==> src/rtl/pim_cmp_pkg.sv <==
// Shared types for the bit-serial signed comparator: FSM state encoding and default operand width.
package pim_cmp_pkg;
  localparam int DEFAULT_WIDTH = 16;

  typedef enum logic [1:0] {
    IDLE = 2'd0,
    BUSY = 2'd1,
    DONE = 2'd2
  } state_t;
endpackage

==> src/rtl/gt_int_serial_if.sv <==
// Operand/result handshake bundle for gt_int_serial; EQ exists only when GT_SERIAL_EQ_EN is defined.
// Handshake: a transfer happens on a rising clk edge where valid and ready are both 1; valid,
// once raised, holds its payload stable until that edge; ready may change freely.
interface gt_int_serial_if
  import pim_cmp_pkg::*;
#(
  parameter int WIDTH = DEFAULT_WIDTH
);
  logic             in_valid;
  logic             in_ready;
  logic [WIDTH-1:0] A;
  logic [WIDTH-1:0] B;
  logic             out_valid;
  logic             out_ready;
  logic             Y;
`ifdef GT_SERIAL_EQ_EN
  logic             EQ;
`endif

  modport master (
    output in_valid, A, B, out_ready,
    input  in_ready, out_valid, Y
`ifdef GT_SERIAL_EQ_EN
    , input EQ
`endif
  );

  modport slave (
    input  in_valid, A, B, out_ready,
    output in_ready, out_valid, Y
`ifdef GT_SERIAL_EQ_EN
    , output EQ
`endif
  );
endinterface

==> src/rtl/subtractor_1bit_cmp.sv <==
// One bit of the B - A borrow chain: computes the borrow out of b_i - a_i - borrow_in.
module subtractor_1bit_cmp (
  input  logic b_i,
  input  logic a_i,
  input  logic borrow_in,
  output logic borrow_out
);
  assign borrow_out = (~b_i & a_i) | (~(b_i ^ a_i) & borrow_in);
endmodule

==> src/rtl/gt_int_serial.sv <==
// Bit-serial signed A > B comparator: evaluates B - A LSB-first, one bit per clock, WIDTH cycles per op.
// Optional EQ output and its difference-seen flag are built when GT_SERIAL_EQ_EN is defined.
module gt_int_serial
  import pim_cmp_pkg::*;
#(
  parameter int WIDTH = DEFAULT_WIDTH
) (
  input  logic          clk,
  input  logic          rst_n,
  gt_int_serial_if.slave bus,
  output state_t        dbg_state
);
  localparam int CW = $clog2(WIDTH);
  localparam logic [CW-1:0] LAST = CW'(WIDTH - 1);

  state_t           state, state_n;
  logic [WIDTH-1:0] a_sr, b_sr;
  logic [CW-1:0]    cnt;
  logic             borrow, borrow_nxt;
  logic             y_r;
  logic             in_ready_c, out_valid_c;
`ifdef GT_SERIAL_EQ_EN
  logic             diff_seen;
`endif

  subtractor_1bit_cmp u_sub (
    .b_i       (b_sr[0]),
    .a_i       (a_sr[0]),
    .borrow_in (borrow),
    .borrow_out(borrow_nxt)
  );

  always_ff @(posedge clk or negedge rst_n) begin
    if (!rst_n) state <= IDLE;
    else        state <= state_n;
  end

  always_comb begin
    state_n     = state;
    in_ready_c  = 1'b0;
    out_valid_c = 1'b0;
    case (state)
      IDLE: begin
        in_ready_c = 1'b1;
        if (bus.in_valid) state_n = BUSY;
      end
      BUSY: if (cnt == LAST) state_n = DONE;
      DONE: begin
        out_valid_c = 1'b1;
        if (bus.out_ready) state_n = IDLE;
      end
      default: state_n = IDLE;
    endcase
  end

  // Operands shift right so bit i always sits at position 0 on step i.
  always_ff @(posedge clk or negedge rst_n) begin
    if (!rst_n) begin
      a_sr   <= '0;
      b_sr   <= '0;
      cnt    <= '0;
      borrow <= 1'b0;
      y_r    <= 1'b0;
    end else begin
      case (state)
        IDLE: if (bus.in_valid) begin
          a_sr   <= bus.A;
          b_sr   <= bus.B;
          cnt    <= '0;
          borrow <= 1'b0;
          y_r    <= 1'b0;
        end
        BUSY: begin
          a_sr   <= a_sr >> 1;
          b_sr   <= b_sr >> 1;
          borrow <= borrow_nxt;
          if (cnt == LAST) begin
            // Differing sign bits decide directly; equal signs fall back to the unsigned borrow.
            y_r <= (a_sr[0] != b_sr[0]) ? b_sr[0] : borrow_nxt;
          end else begin
            cnt <= cnt + 1'b1;
          end
        end
        default: ;
      endcase
    end
  end

`ifdef GT_SERIAL_EQ_EN
  always_ff @(posedge clk or negedge rst_n) begin
    if (!rst_n)                           diff_seen <= 1'b0;
    else if (state == IDLE && bus.in_valid) diff_seen <= 1'b0;
    else if (state == BUSY)               diff_seen <= diff_seen | (a_sr[0] ^ b_sr[0]);
  end

  assign bus.EQ = (state == DONE) & ~diff_seen;
`endif

  assign bus.in_ready  = in_ready_c;
  assign bus.out_valid = out_valid_c;
  assign bus.Y         = y_r;
  assign dbg_state     = state;
endmodule

==> src/flat_wrapper.sv <==
// flat-port wrapper written by rule: the top's interface ports become plain ports
module gt_int_serial_flat import pim_cmp_pkg::*;
#(
  parameter int WIDTH = DEFAULT_WIDTH
)
  (clk, rst_n, dbg_state, bus_in_valid, bus_A, bus_B, bus_out_ready, bus_in_ready, bus_out_valid, bus_Y);
  gt_int_serial_if #(.WIDTH(WIDTH)) bus_i ();
  input  logic clk;
  input  logic rst_n;
  output state_t dbg_state;
  input wire logic [$bits(bus_i.in_valid)-1:0] bus_in_valid;
  input wire logic [$bits(bus_i.A)-1:0] bus_A;
  input wire logic [$bits(bus_i.B)-1:0] bus_B;
  input wire logic [$bits(bus_i.out_ready)-1:0] bus_out_ready;
  output wire logic [$bits(bus_i.in_ready)-1:0] bus_in_ready;
  output wire logic [$bits(bus_i.out_valid)-1:0] bus_out_valid;
  output wire logic [$bits(bus_i.Y)-1:0] bus_Y;
  assign bus_i.in_valid = bus_in_valid;
  assign bus_i.A = bus_A;
  assign bus_i.B = bus_B;
  assign bus_i.out_ready = bus_out_ready;
  assign bus_in_ready = bus_i.in_ready;
  assign bus_out_valid = bus_i.out_valid;
  assign bus_Y = bus_i.Y;
  gt_int_serial #(.WIDTH(WIDTH)) u_core (.clk(clk), .rst_n(rst_n), .bus(bus_i), .dbg_state(dbg_state));
endmodule
==> config.mk <==
export PLATFORM = asap7
export DESIGN_NAME = gt_int_serial_flat
export DESIGN_NICKNAME = d
export VERILOG_FILES = /design/src/rtl/pim_cmp_pkg.sv /design/src/rtl/gt_int_serial_if.sv /design/src/rtl/subtractor_1bit_cmp.sv /design/src/rtl/gt_int_serial.sv /design/src/flat_wrapper.sv
export SDC_FILE = /design/constraint.sdc
export NUM_CORES = 1
export LEC_CHECK = 0
export BUFFER_PORTS_ARGS = -buffer_cell BUFx2_ASAP7_75t_R
export CAP_MARGIN = 30
export CORE_AREA = 1 1 10.7 10.9
export CORNER = BC
export CTS_CLUSTER_DIAMETER = 8
export DETAILED_ROUTE_END_ITERATION = 10
export DIE_AREA = 0 0 11.7 11.9
export PLACE_DENSITY = 0.65
export SLEW_MARGIN = 20
export SYNTH_ARGS = -nofsm -noshare
export SYNTH_HDL_FRONTEND = slang
export SYNTH_SLANG_ARGS = --single-unit
==> constraint.sdc <==
# times in ps, capacitances in fF
create_clock -name clk -period 270 [get_ports clk]
set_input_delay 54 -clock clk [delete_from_list [all_inputs] [get_ports clk]]
set_output_delay 54 -clock clk [all_outputs]
set_load 2 [all_outputs]
Word-level counts from Yosys, hierarchy flattened
Cells that the tools add are included.
W data, S select, Z words.
{"block": "totals", "register_bits": 40, "in_bits": 36, "word_cells": 45}
{"block": "op_classes", "addsub": 1, "eq_ne": 8, "mux": 18, "bitwise_logic": 6, "reduce_logical": 6}
{"op": "$pmux W16 S2", "count": 2}
{"op": "$mux W16", "count": 2}
{"op": "$reduce_and A3 Y1", "count": 3}
{"op": "$mux W4", "count": 2}
{"op": "$pmux W4 S2", "count": 1}
{"op": "$mux W2", "count": 3}
{"op": "$ne A2 B2 Y1 const B", "count": 3}
{"op": "$pmux W2 S3", "count": 1}
{"op": "$mux W1", "count": 5}
{"op": "$add A4 B1 Y4 const B", "count": 1}
{"op": "$eq A4 B4 Y1 const B", "count": 1}
{"op": "$pmux W1 S2", "count": 2}
{"op": "$and A1 B1 Y1", "count": 2}
{"op": "$eq A2 B1 Y1 const B", "count": 1}
{"op": "$eq A2 B2 Y1 const B", "count": 1}
{"op": "$logic_not A2 Y1", "count": 1}
{"op": "$ne A2 B1 Y1 const B", "count": 1}
{"op": "$not A1 Y1", "count": 2}
{"op": "$reduce_and A2 Y1", "count": 1}
{"op": "$reduce_bool A2 Y1", "count": 1}
{"op": "$ne A1 B1 Y1", "count": 1}
{"op": "$or A1 B1 Y1", "count": 1}
{"op": "$xor A1 B1 Y1", "count": 1}

Logic depth before layout (Yosys ltp)
Gate-level depths: netlist of run 1.
{"block": "logic_depth", "depth_word": 7, "ltp_mapped": 6}

Hierarchy
Synthesis of run 1 repeated with hierarchy kept, for this count alone.
{"block": "hier_totals", "hier_cells": 216, "hier_area_um2": 31.595}
{"module": "gt_int_serial", "n_inst": 1, "cells_per_inst": 214, "area_per_inst_um2": 31.405}
{"module": "subtractor_1bit_cmp", "n_inst": 1, "cells_per_inst": 2, "area_per_inst_um2": 0.190}

Worst setup path after synthesis of run 1
No wires, ideal clock.
{"block": "synth_path", "kind": "register -> output", "startpoint": "reg u_core.state[0], in the netlist u_core.dbg_state[0]", "endpoint": "out bus_in_ready", "arrival_time_ps": 101.1, "required_ps": 216.0, "path_slack_ps": 114.9, "stages_incl_launch_ff": 4, "path_buffers": 2, "cell_sequence": "DFFASRHQNx1 -> BUFx6f -> BUFx2 -> AND2x2"}
{"block": "synth_via", "elab_chain_cells": 2}
{"item": "start: declaration", "line": "gt_int_serial.sv:16", "text": "state_t state, state_n;"}
{"item": "start signal: assignment", "line": "gt_int_serial.sv:35", "text": "else state <= state_n;"}
{"item": "$logic_not A2 Y1", "line": "gt_int_serial.sv:42", "text": "case (state)"}
{"item": "$mux W1", "line": "gt_int_serial.sv:42"}
{"item": "end: declaration", "line": "flat_wrapper.sv:15", "text": "output wire logic [$bits(bus_i.in_ready)-1:0] bus_in_ready;"}
Every way passes these cells.

Final worst setup path of run 1
Same ends and word-level chain as after synthesis.

==> run metrics, run 1 <==
status=completed; DR top layer=M5; Netlist Area Pre-Place=31.7 um2; global route overflow=0; cts bufs inserted=5; Max Freq=4140 MHz; HPWL after DPL=401 um; Final Skew=2.66 ps; # rows=36; Synth area leaders=DFFASRHQNx1 48%, AOI21x1 11%, OA211x2 11%; hold endpoint=u_core.a_sr[15]; global-route wire length before repair=987 um; Worst R2R Setup Slack=82 ps; chip height=11.9 um; critical path launch point type=flop; # hold bufs at CTS=0; setup_tns=0 ps; Hold Path Origin=bus_A[15]; final count of pins violating max slew=0; final std cells w/o fill=361; wire per inst=1.66 um; final wirelength=599 um; Worst EP arrival=188 ps; area leader, netlist=DFFASRHQNx1; Iter 0 DRT Violations=58; commonest non-fill, non-tap cell in the layout=BUFx2; post-synthesis cell type count=28; post-CTS resize count=0; reg2reg start=u_core.dbg_state[0]; Fin. Hold Viols=0; P_leak=0.0162 uW; largest net degree at the start of global routing=41; Req. time, crit path=216 ps; layout cell share with drive strength beyond 1=32.2%; RSZ-0062 raised after global routing=no; Total GRT Usage=5.51%; Synth warnings=1; FF-to-FF path depth=4; die area=139 um2; Hold WC Path Type=input pin to flop; placed insts=353; Avg Inst Size Synth=0.146 um2; core area=94.0 um2; I/O pin cnt=41; number of vias per cell=5.99; Nets=324; Worst VDD drop=7.10 mV; most frequent cells in the layout=47 x BUFx2, 40 x DFFASRHQNx1, 40 x TIEHIx1, 38 x INVx1; register area share after synthesis=47.9%; # diodes=0; initial core utilization=33.7%; max_cap viols=0; clk root buf=BUFx2; worst-margin pin slew=136 ps; hold slack=27.2 ps; Clock Tree Buf Depth=2; Sequential Power Share=39.4%; drt first pass iters=3; slew margin rel.=57.5%; pwr/cell area=32600 nW/um2; PortBufs=40; post-route ant nets=0; wire length on M4=51 um; post-route DRC violation count=0; setup bufs post-CTS=0; gpl congestion=0.510; WL M3=286 um; hold depth=2; CTS clk-pin slew, worst paths=26 ps; Pint=765 uW; reg-to-reg endpoint=u_core.b_sr[12]; H-tree depth=2; Layout area overhead=18.6%; Horiz. Die Dim=11.7 um; Seq cells post-synth=40; TritonCTS clock tree=done; Clock power frac=10.0%; Fillers=497; Via Count=2164; crit share post-route=89.5%; Logic pwr share=50.5%; setup violators final=0; peak fanout along the critical path=33; clock sink count=40; kind of critical path=flop to primary output; M2 WL=236 um; Worst Setup End Kind=primary output; minimum clock period=242 ps; switching share of power=37.6%; top-area cell type share of the netlist area=47.9%; NetSw=461 uW; number of global-route vias before repair=2108; cell count after synthesis=217; Worst-Skew Late Latency=39 ps
[worst max path at each step]
stage	start	end	slack [ps]	cells after the start
5_1_grt	u_core.dbg_state[0]	bus_in_ready	23	3
3_5_place_dp	u_core.dbg_state[0]	bus_in_ready	74	3
4_1_cts	u_core.dbg_state[0]	bus_in_ready	27	3
2_1_floorplan	u_core.dbg_state[0]	bus_in_ready	115	3
6_report	u_core.dbg_state[0]	bus_in_ready	28	3
3_3_place_gp	u_core.dbg_state[0]	bus_in_ready	74	3
[final cells by class]
cell class	instances	area [um2]	share of cell area, %
well taps	72	2.10	5.59
multi-input cells	118	12.8	34.1
clock buffers	8	0.685	1.82
tie cells	40	1.75	4.66
flip-flops and latches	40	15.2	40.4
inverters	40	1.88	5.01
repair buffers	43	3.18	8.46
[per-stage QoR]
step	util [%]	worst slack (ps)	instance area [um2]	power, uW
after floorplan	-	115	33.4	1080
after global placement	39.3	73.8	36.9	1110
after detailed placement	39.3	73.9	36.9	1110
after CTS	40.0	27.5	37.6	1230
after global routing	40.0	23.1	37.6	1270
final	40.0	28.2	37.6	1230
[power groups by stage]
stage	registers [uW]	clock network, uW	logic [uW]
after floorplan	475	0	601
after global placement	490	0	616
after detailed placement	492	0	621
after CTS	484	124	623
after global routing	493	130	652
final	484	123	619
[kinds of logic (layout without fill, tap and decap cells)]
logic type | after synthesis | count (layout) | synth area share (%)
AO/OA/AOI/OAI | 75 | 75 | 27.7
XOR/XNOR | 1 | 1 | 0.506
adder cells (fa/ha/maj) | 2 | 2 | 0.829
buffers and inverters | 58 | 91 | 11.5
flip-flops | 40 | 40 | 47.9
other | 1 | 40 | 0.138
AND/OR/NAND/NOR | 40 | 40 | 11.5
[flip-flops by register name, summed over array words and instances, names as in the netlist]
| signal | flops |
|---|---|
| u_core.dbg_state | 2 |
| u_core.cnt | 4 |
| u_core.b_sr | 16 |
| u_core.borrow | 1 |
| u_core.bus.Y | 1 |
| u_core.a_sr | 16 |
[per-layer routing]
metal | GRT usage [%] | vias to the layer above
M1 | - | 844
M2 | 12.8 | 1185
M3 | 10.5 | 109
M4 | 2.02 | 26
M5 | 1.74 | 0
M6 | 0 | 0
M7 | 0 | -
[critical path, stage by stage (launching register included)]
cell	delay, ps
DFFASRHQNx1	62
BUFx3	40
AND2x2	28
BUFx2	16
[Yosys cell counts, drive strengths merged]
master,instances
DFFASRHQN,40
INV,40
AOI21,30
OA211,30
OR3,30
BUF,18
NAND2,4
AND2,3
AO21,3
AO32,3
OAI22,3
MAJ,2
OA21,2
OAI21,2
AND3,1
AO22,1
AOI22,1
NOR2,1
OR4,1
TIEHI,1
XNOR2,1
Power figures use the tool's default switching activity.
==> run 2, diff against run 1 <==
--- a/config.mk
+++ b/config.mk
@@ -7,12 +7,12 @@
 export LEC_CHECK = 0
 export BUFFER_PORTS_ARGS = -buffer_cell BUFx2_ASAP7_75t_R
 export CAP_MARGIN = 30
-export CORE_AREA = 1 1 10.7 10.9
+export CORE_AREA = 1 1 11.2 10.4
 export CORNER = BC
 export CTS_CLUSTER_DIAMETER = 8
 export DETAILED_ROUTE_END_ITERATION = 10
-export DIE_AREA = 0 0 11.7 11.9
-export PLACE_DENSITY = 0.65
+export DIE_AREA = 0 0 12.2 11.4
+export PLACE_DENSITY = 0.66
 export SLEW_MARGIN = 20
 export SYNTH_ARGS = -nofsm -noshare
 export SYNTH_HDL_FRONTEND = slang
==> run 2 against run 1 <==
Against the previous run: clock power rose by 6%; fmax fell by 0.81%; wire length rose by 1.7%; critical endpoint unchanged; register-to-register slack barely moved.
==> run metrics, run 2 (synthesis results as in run 1) <==
# rows=34 (was 36); Fin. Hold Viols=0 (unchanged); initial core utilization=34.0% (was 33.7%); number of global-route vias before repair=2076 (was 2108); post-route ant nets=0 (unchanged); final std cells w/o fill=356 (was 361); max_cap viols=0 (unchanged); Req. time, crit path=216 ps (about the same); placed insts=349 (was 353); crit path max-delay cell type=DFFASRHQNx1 (unchanged); Largest regs=u_core.a_sr (16), u_core.b_sr (16), u_core.cnt (4) (unchanged); final count of pins violating max slew=0 (unchanged); core area=93.2 um2 (was 94.0 um2); Horiz. Die Dim=12.2 um (was 11.7 um); CP cell instances=BUFx3 -> AND2x2 -> BUFx2 (unchanged); Total GRT Usage=5.32% (was 5.51%); Hold Path Origin=bus_B[15] (was bus_A[15]); worst-margin pin slew=139 ps (was 136 ps); fin area=37.5 um2 (was 37.6 um2); minimum clock period=244 ps (was 242 ps); Hold WC Path Type=input pin to flop (unchanged); layout cell share with drive strength beyond 1=31.9% (was 32.2%); pwr/cell area=33000 nW/um2 (was 32600 nW/um2); final wirelength=609 um (was 599 um); CTS clk-pin slew, worst paths=24 ps (was 26 ps); placed cell area=36.8 um2 (was 36.9 um2); Fillers=510 (was 497); wire length on M4=58 um (was 51 um); I/O pin cnt=41 (unchanged); Final Skew=2.92 ps (was 2.66 ps); post-route DRC violation count=0 (unchanged); Worst EP arrival=190 ps (was 188 ps); P_leak=0.0163 uW (was 0.0162 uW); hold slack=28.3 ps (was 27.2 ps); Worst Setup End Kind=primary output (unchanged); WL M3=286 um (unchanged); critical path launch point type=flop (unchanged); launch point of the worst path=u_core.dbg_state[0] (unchanged); largest net degree at the start of global routing=41 (unchanged); clk root buf=BUFx2 (unchanged); Nets=324 (unchanged); multi-input logic area=12.8 um2 (unchanged); Critical Path Max Stage Delay=62 ps (about the same); Via Count=2263 (was 2164); post-CTS resize count=0 (unchanged); TritonCTS clock tree=done (unchanged); chip height=11.4 um (was 11.9 um); H-tree depth=2 (unchanged); number of vias per cell=6.36 (was 5.99); setup bufs post-CTS=0 (unchanged); drt first pass iters=4 (was 3); Iter 0 DRT Violations=39 (was 58); FF-to-FF path depth=4 (unchanged); reg2reg start=u_core.dbg_state[0] (unchanged); Layout area overhead=18.4% (was 18.6%); RSZ-0062 raised after global routing=no (unchanged); register area=15.2 um2 (unchanged); hold depth=2 (unchanged); Max Freq=4100 MHz (was 4140 MHz); Worst VDD drop=8.07 mV (was 7.10 mV); Tot Pwr=1240 uW (was 1230 uW); slew margin rel.=56.7% (was 57.5%); # diodes=0 (unchanged); Worst R2R Setup Slack=82 ps (about the same); Worst-Skew Late Latency=39 ps (about the same); wire per inst=1.71 um (was 1.66 um); setup_tns=0 ps (unchanged); Clock Tree Buf Depth=2 (unchanged); gpl congestion=0.521 (was 0.510); global-route wire length before repair=976 um (was 987 um); crit share post-route=90.3% (was 89.5%); most frequent cells in the layout=45 x BUFx2, 40 x DFFASRHQNx1, 40 x TIEHIx1, 38 x INVx1 (was 47 x BUFx2, 40 x DFFASRHQNx1, 40 x TIEHIx1, 38 x INVx1); capture point of the worst path=bus_in_ready (unchanged); kind of critical path=flop to primary output (unchanged); clock sink count=40 (unchanged); peak fanout along the critical path=33 (unchanged); die area=139 um2 (about the same); setup violators final=0 (unchanged); # hold bufs at CTS=0 (unchanged); status=completed (unchanged); commonest non-fill, non-tap cell in the layout=BUFx2 (unchanged); M2 WL=237 um (was 236 um); HPWL after DPL=408 um (was 401 um); global route overflow=0 (unchanged); reg-to-reg endpoint=u_core.b_sr[12] (unchanged); cts bufs inserted=5 (unchanged); PortBufs=40 (unchanged)
[run 2: changes by cell type in the layout (fill, tap and decap cells not counted)]
cell,before,now
BUFx8,1,2
BUFx2,47,45
[run 2: area by class of cell]
cell class              count  share of cell area, %
flip-flops and latches     40                   40.5
multi-input cells         118                   34.2
repair buffers             43                   8.48
well taps                  68                   5.29
inverters                  40                   5.02
tie cells                  40                   4.67
clock buffers               7                   1.91
[run 2: metrics by stage]
stage | util (%) | worst slack [ps]
detailed placement | 39.5 | 73.5
global placement | 39.5 | 74.4
floorplan | - | 115
finish | 40.2 | 26.3
global route | 40.2 | 18.8
CTS | 40.2 | 27.1
[run 2: worst min-delay path by stage]
| stage | end | slack, ps |
|---|---|---|
| global placement | u_core.b_sr[14] | 38 |
| CTS | u_core.b_sr[15] | 27 |
| finish | u_core.b_sr[15] | 28 |
| floorplan | u_core.a_sr[0] | 37 |
| global route | u_core.a_sr[15] | 26 |
| detailed placement | u_core.b_sr[14] | 39 |
[run 2: where the power goes]
group	switching (uW)	leakage [uW]	internal (uW)	total, uW
combinational	292	0.0111	329	622
sequential	101	0.00464	384	485
clock	71.2	0.000522	58.3	130
[run 2: metal layers]
layer / vias up / track usage [%] / part of all wire [%]
M7: - / 0 / 0
M6: 0 / 0 / 0
M2: 1267 / 12.0 / 39
M3: 125 / 9.87 / 47
M4: 28 / 2.31 / 9.5
M5: 0 / 2.06 / 4.3
M1: 843 / - / -
[run 2: worst max-delay path: cells and delay by family (launching register included)]
| family | cells | cell delay (ps) |
|---|---|---|
| flip-flops | 1 | 62 |
| AND/OR/NAND/NOR | 1 | 28 |
| buffers and inverters | 2 | 56 |
==> run 3, diff against run 2 <==
--- a/config.mk
+++ b/config.mk
@@ -12,8 +12,10 @@
 export CTS_CLUSTER_DIAMETER = 8
 export DETAILED_ROUTE_END_ITERATION = 10
 export DIE_AREA = 0 0 12.2 11.4
-export PLACE_DENSITY = 0.66
+export PLACE_DENSITY = 0.65
 export SLEW_MARGIN = 20
 export SYNTH_ARGS = -nofsm -noshare
 export SYNTH_HDL_FRONTEND = slang
+export SYNTH_HIERARCHICAL = 1
+export SYNTH_MINIMUM_KEEP_SIZE = 0
 export SYNTH_SLANG_ARGS = --single-unit
==> run 3 against run 2 <==
Against the previous run: wire length down 2.6%; combinational power hardly changed; design area decreased by 0.43%; critical endpoint unchanged; largest cell class unchanged.
==> run metrics, run 3 <==
Req. time, crit path=216 ps (about the same); post-route DRC violation count=0 (unchanged); Main synth FF type=DFFASRHQNx1 (unchanged); Largest regs=u_core/a_sr (16), u_core/b_sr (16), u_core/cnt (4) (was u_core.a_sr (16), u_core.b_sr (16), u_core.cnt (4)); setup_tns=0 ps (unchanged); RSZ-0062 raised after global routing=no (unchanged); cell count after synthesis=216 (was 217); Synth top cells by count=40 x DFFASRHQNx1, 37 x INVx1, 31 x AOI21x1, 31 x OR3x1, 30 x OA211x2 (was 40 x DFFASRHQNx1, 38 x INVx1, 30 x AOI21x1, 30 x OA211x2, 28 x OR3x1); kind of critical path=flop to primary output (unchanged); Synth area leaders=DFFASRHQNx1 48%, AOI21x1 11%, OA211x2 11% (unchanged); setup bufs post-CTS=0 (unchanged); final count of pins violating max slew=0 (unchanged); clk root buf=BUFx2 (unchanged); HPWL after DPL=404 um (was 408 um); Hold WC Path Type=input pin to flop (unchanged); most frequent cells in the layout=47 x BUFx2, 40 x DFFASRHQNx1, 40 x TIEHIx1, 37 x INVx1 (was 45 x BUFx2, 40 x DFFASRHQNx1, 40 x TIEHIx1, 38 x INVx1); Seq cells post-synth=40 (unchanged); commonest non-fill, non-tap cell in the layout=BUFx2 (unchanged); # hold bufs at CTS=0 (unchanged); post-route ant nets=0 (unchanged); TritonCTS clock tree=done (unchanged); global route overflow=0 (unchanged); Avg Inst Size Synth=0.146 um2 (about the same); # rows=34 (unchanged); slew margin rel.=57.1% (was 56.7%); top-area cell type share of the netlist area=48.0% (was 47.9%); Via Count=2241 (was 2263); Total GRT Usage=5.30% (was 5.32%); worst slack, placed=72.0 ps (was 73.5 ps); Worst Setup End Kind=primary output (unchanged); gpl congestion=0.505 (was 0.521); fin worst setup slack=27.3 ps (was 26.3 ps); minimum clock period=243 ps (was 244 ps); cts bufs inserted=5 (unchanged); clock sink count=40 (unchanged); Synth warnings=34 (was 1); Clock Tree Buf Depth=2 (unchanged); status=completed (unchanged); worst-margin pin slew=137 ps (was 139 ps); Final Skew=2.82 ps (was 2.92 ps); pwr/cell area=32900 nW/um2 (was 33000 nW/um2); Worst-Skew Late Latency=38 ps (was 39 ps); Horiz. Die Dim=12.2 um (unchanged); P_leak=0.0161 uW (was 0.0163 uW); Iter 0 DRT Violations=43 (was 39); Netlist Area Pre-Place=31.6 um2 (was 31.7 um2); Post-synth ARST share=100% (unchanged); peak fanout along the critical path=33 (unchanged); register area share after synthesis=48.0% (was 47.9%); initial core utilization=33.9% (was 34.0%); wire per inst=1.67 um (was 1.71 um); area leader, netlist=DFFASRHQNx1 (unchanged); Fin. Hold Viols=0 (unchanged); post-CTS resize count=0 (unchanged); Worst EP arrival=189 ps (was 190 ps); critical path launch point type=flop (unchanged); most numerous cell in the Yosys netlist=DFFASRHQNx1 (unchanged); setup violators final=0 (unchanged); # diodes=0 (unchanged); post-synthesis cell type count=25 (was 28); number of global-route vias before repair=2088 (was 2076); global-route wire length before repair=982 um (was 976 um); Nets=322 (was 324); chip height=11.4 um (unchanged); max_cap viols=0 (unchanged); Fillers=494 (was 510); die area=139 um2 (unchanged); layout cell share with drive strength beyond 1=32.1% (was 31.9%); number of vias per cell=6.31 (was 6.36); PortBufs=40 (unchanged); CTS clk-pin slew, worst paths=26 ps (was 24 ps); H-tree depth=2 (unchanged); Worst VDD drop=7.10 mV (was 8.07 mV); drt first pass iters=2 (was 4); Layout area overhead=18.1% (was 18.4%); final wirelength=593 um (was 609 um); largest net degree at the start of global routing=41 (unchanged); Max Freq=4120 MHz (was 4100 MHz); I/O pin cnt=41 (unchanged); crit share post-route=89.9% (was 90.3%); core area=93.2 um2 (unchanged)
[run 3: area by class of cell]
type	count	area (um2)	share of cell area [%]
clock buffers	8	0.685	1.84
tie cells	40	1.75	4.69
flip-flops and latches	40	15.2	40.6
inverters	40	1.91	5.12
multi-input cells	117	12.7	34.0
repair buffers	42	3.15	8.44
well taps	68	1.98	5.31
[run 3: logic make-up after synthesis]
family                     synth area share [%]
other                                     0.138
adders and majority gates                 0.831
AOI/OAI and AO/OA                          27.6
xor gates and xnor gates                   1.02
DFF                                        48.0
and+or+nand+nor                            10.7
buffers and inverters                      11.7
[run 3: worst paths after layout]
| check | depth (start not counted) | endpoint | startpoint | slack, ps |
|---|---|---|---|---|
| worst max register to register | 3 | u_core/a_sr[14] | u_core/dbg_state[1] | 80 |
| worst min register to register | 1 | u_core/b_sr[1] | u_core/b_sr[1] | 40 |
| max in group asynchronous | 1 | u_core/b_sr[6] | rst_n | 203 |
| min in group asynchronous | 1 | u_core/a_sr[11] | rst_n | 35 |
| worst max-delay path | 3 | bus_in_ready | u_core/dbg_state[0] | 27 |
| worst min-delay path | 2 | u_core/a_sr[15] | bus_A[15] | 28 |
[run 3: stage by stage]
step / utilization [%] / cells / total power, uW / cell area (um2) / hold WS (ps)
global route: 40.1 / 355 / 1270 / 37.3 / 25.4
finish: 40.1 / 355 / 1230 / 37.3 / 28.2
detailed placement: 39.3 / 347 / 1110 / 36.6 / 38.9
global placement: 39.3 / 347 / 1110 / 36.6 / 38.4
CTS: 40.1 / 355 / 1230 / 37.3 / 27.1
floorplan: - / 255 / 1080 / 33.3 / 37.1
[run 3: routing by layer]
| layer | global-route usage, % | up-vias | wire length, um |
|---|---|---|---|
| M5 | 1.48 | 0 | 26 |
| M1 | - | 838 | - |
| M2 | 12.8 | 1254 | 235 |
| M7 | 0 | - | 0 |
| M3 | 9.63 | 126 | 272 |
| M4 | 2.20 | 23 | 59 |
| M6 | 0 | 0 | 0 |
[run 3: critical path, cell delays in order (launching register included)]
cell	delay, ps
DFFASRHQNx1	62
BUFx3	40
AND2x2	29
BUFx2	16
[run 3: power breakdown]
part | switching (uW) | leakage (uW) | internal (uW) | total, uW
Combinational | 291 | 0.0110 | 333 | 624
Sequential | 95.7 | 0.00464 | 385 | 481
Clock | 71.3 | 0.000457 | 51.1 | 122
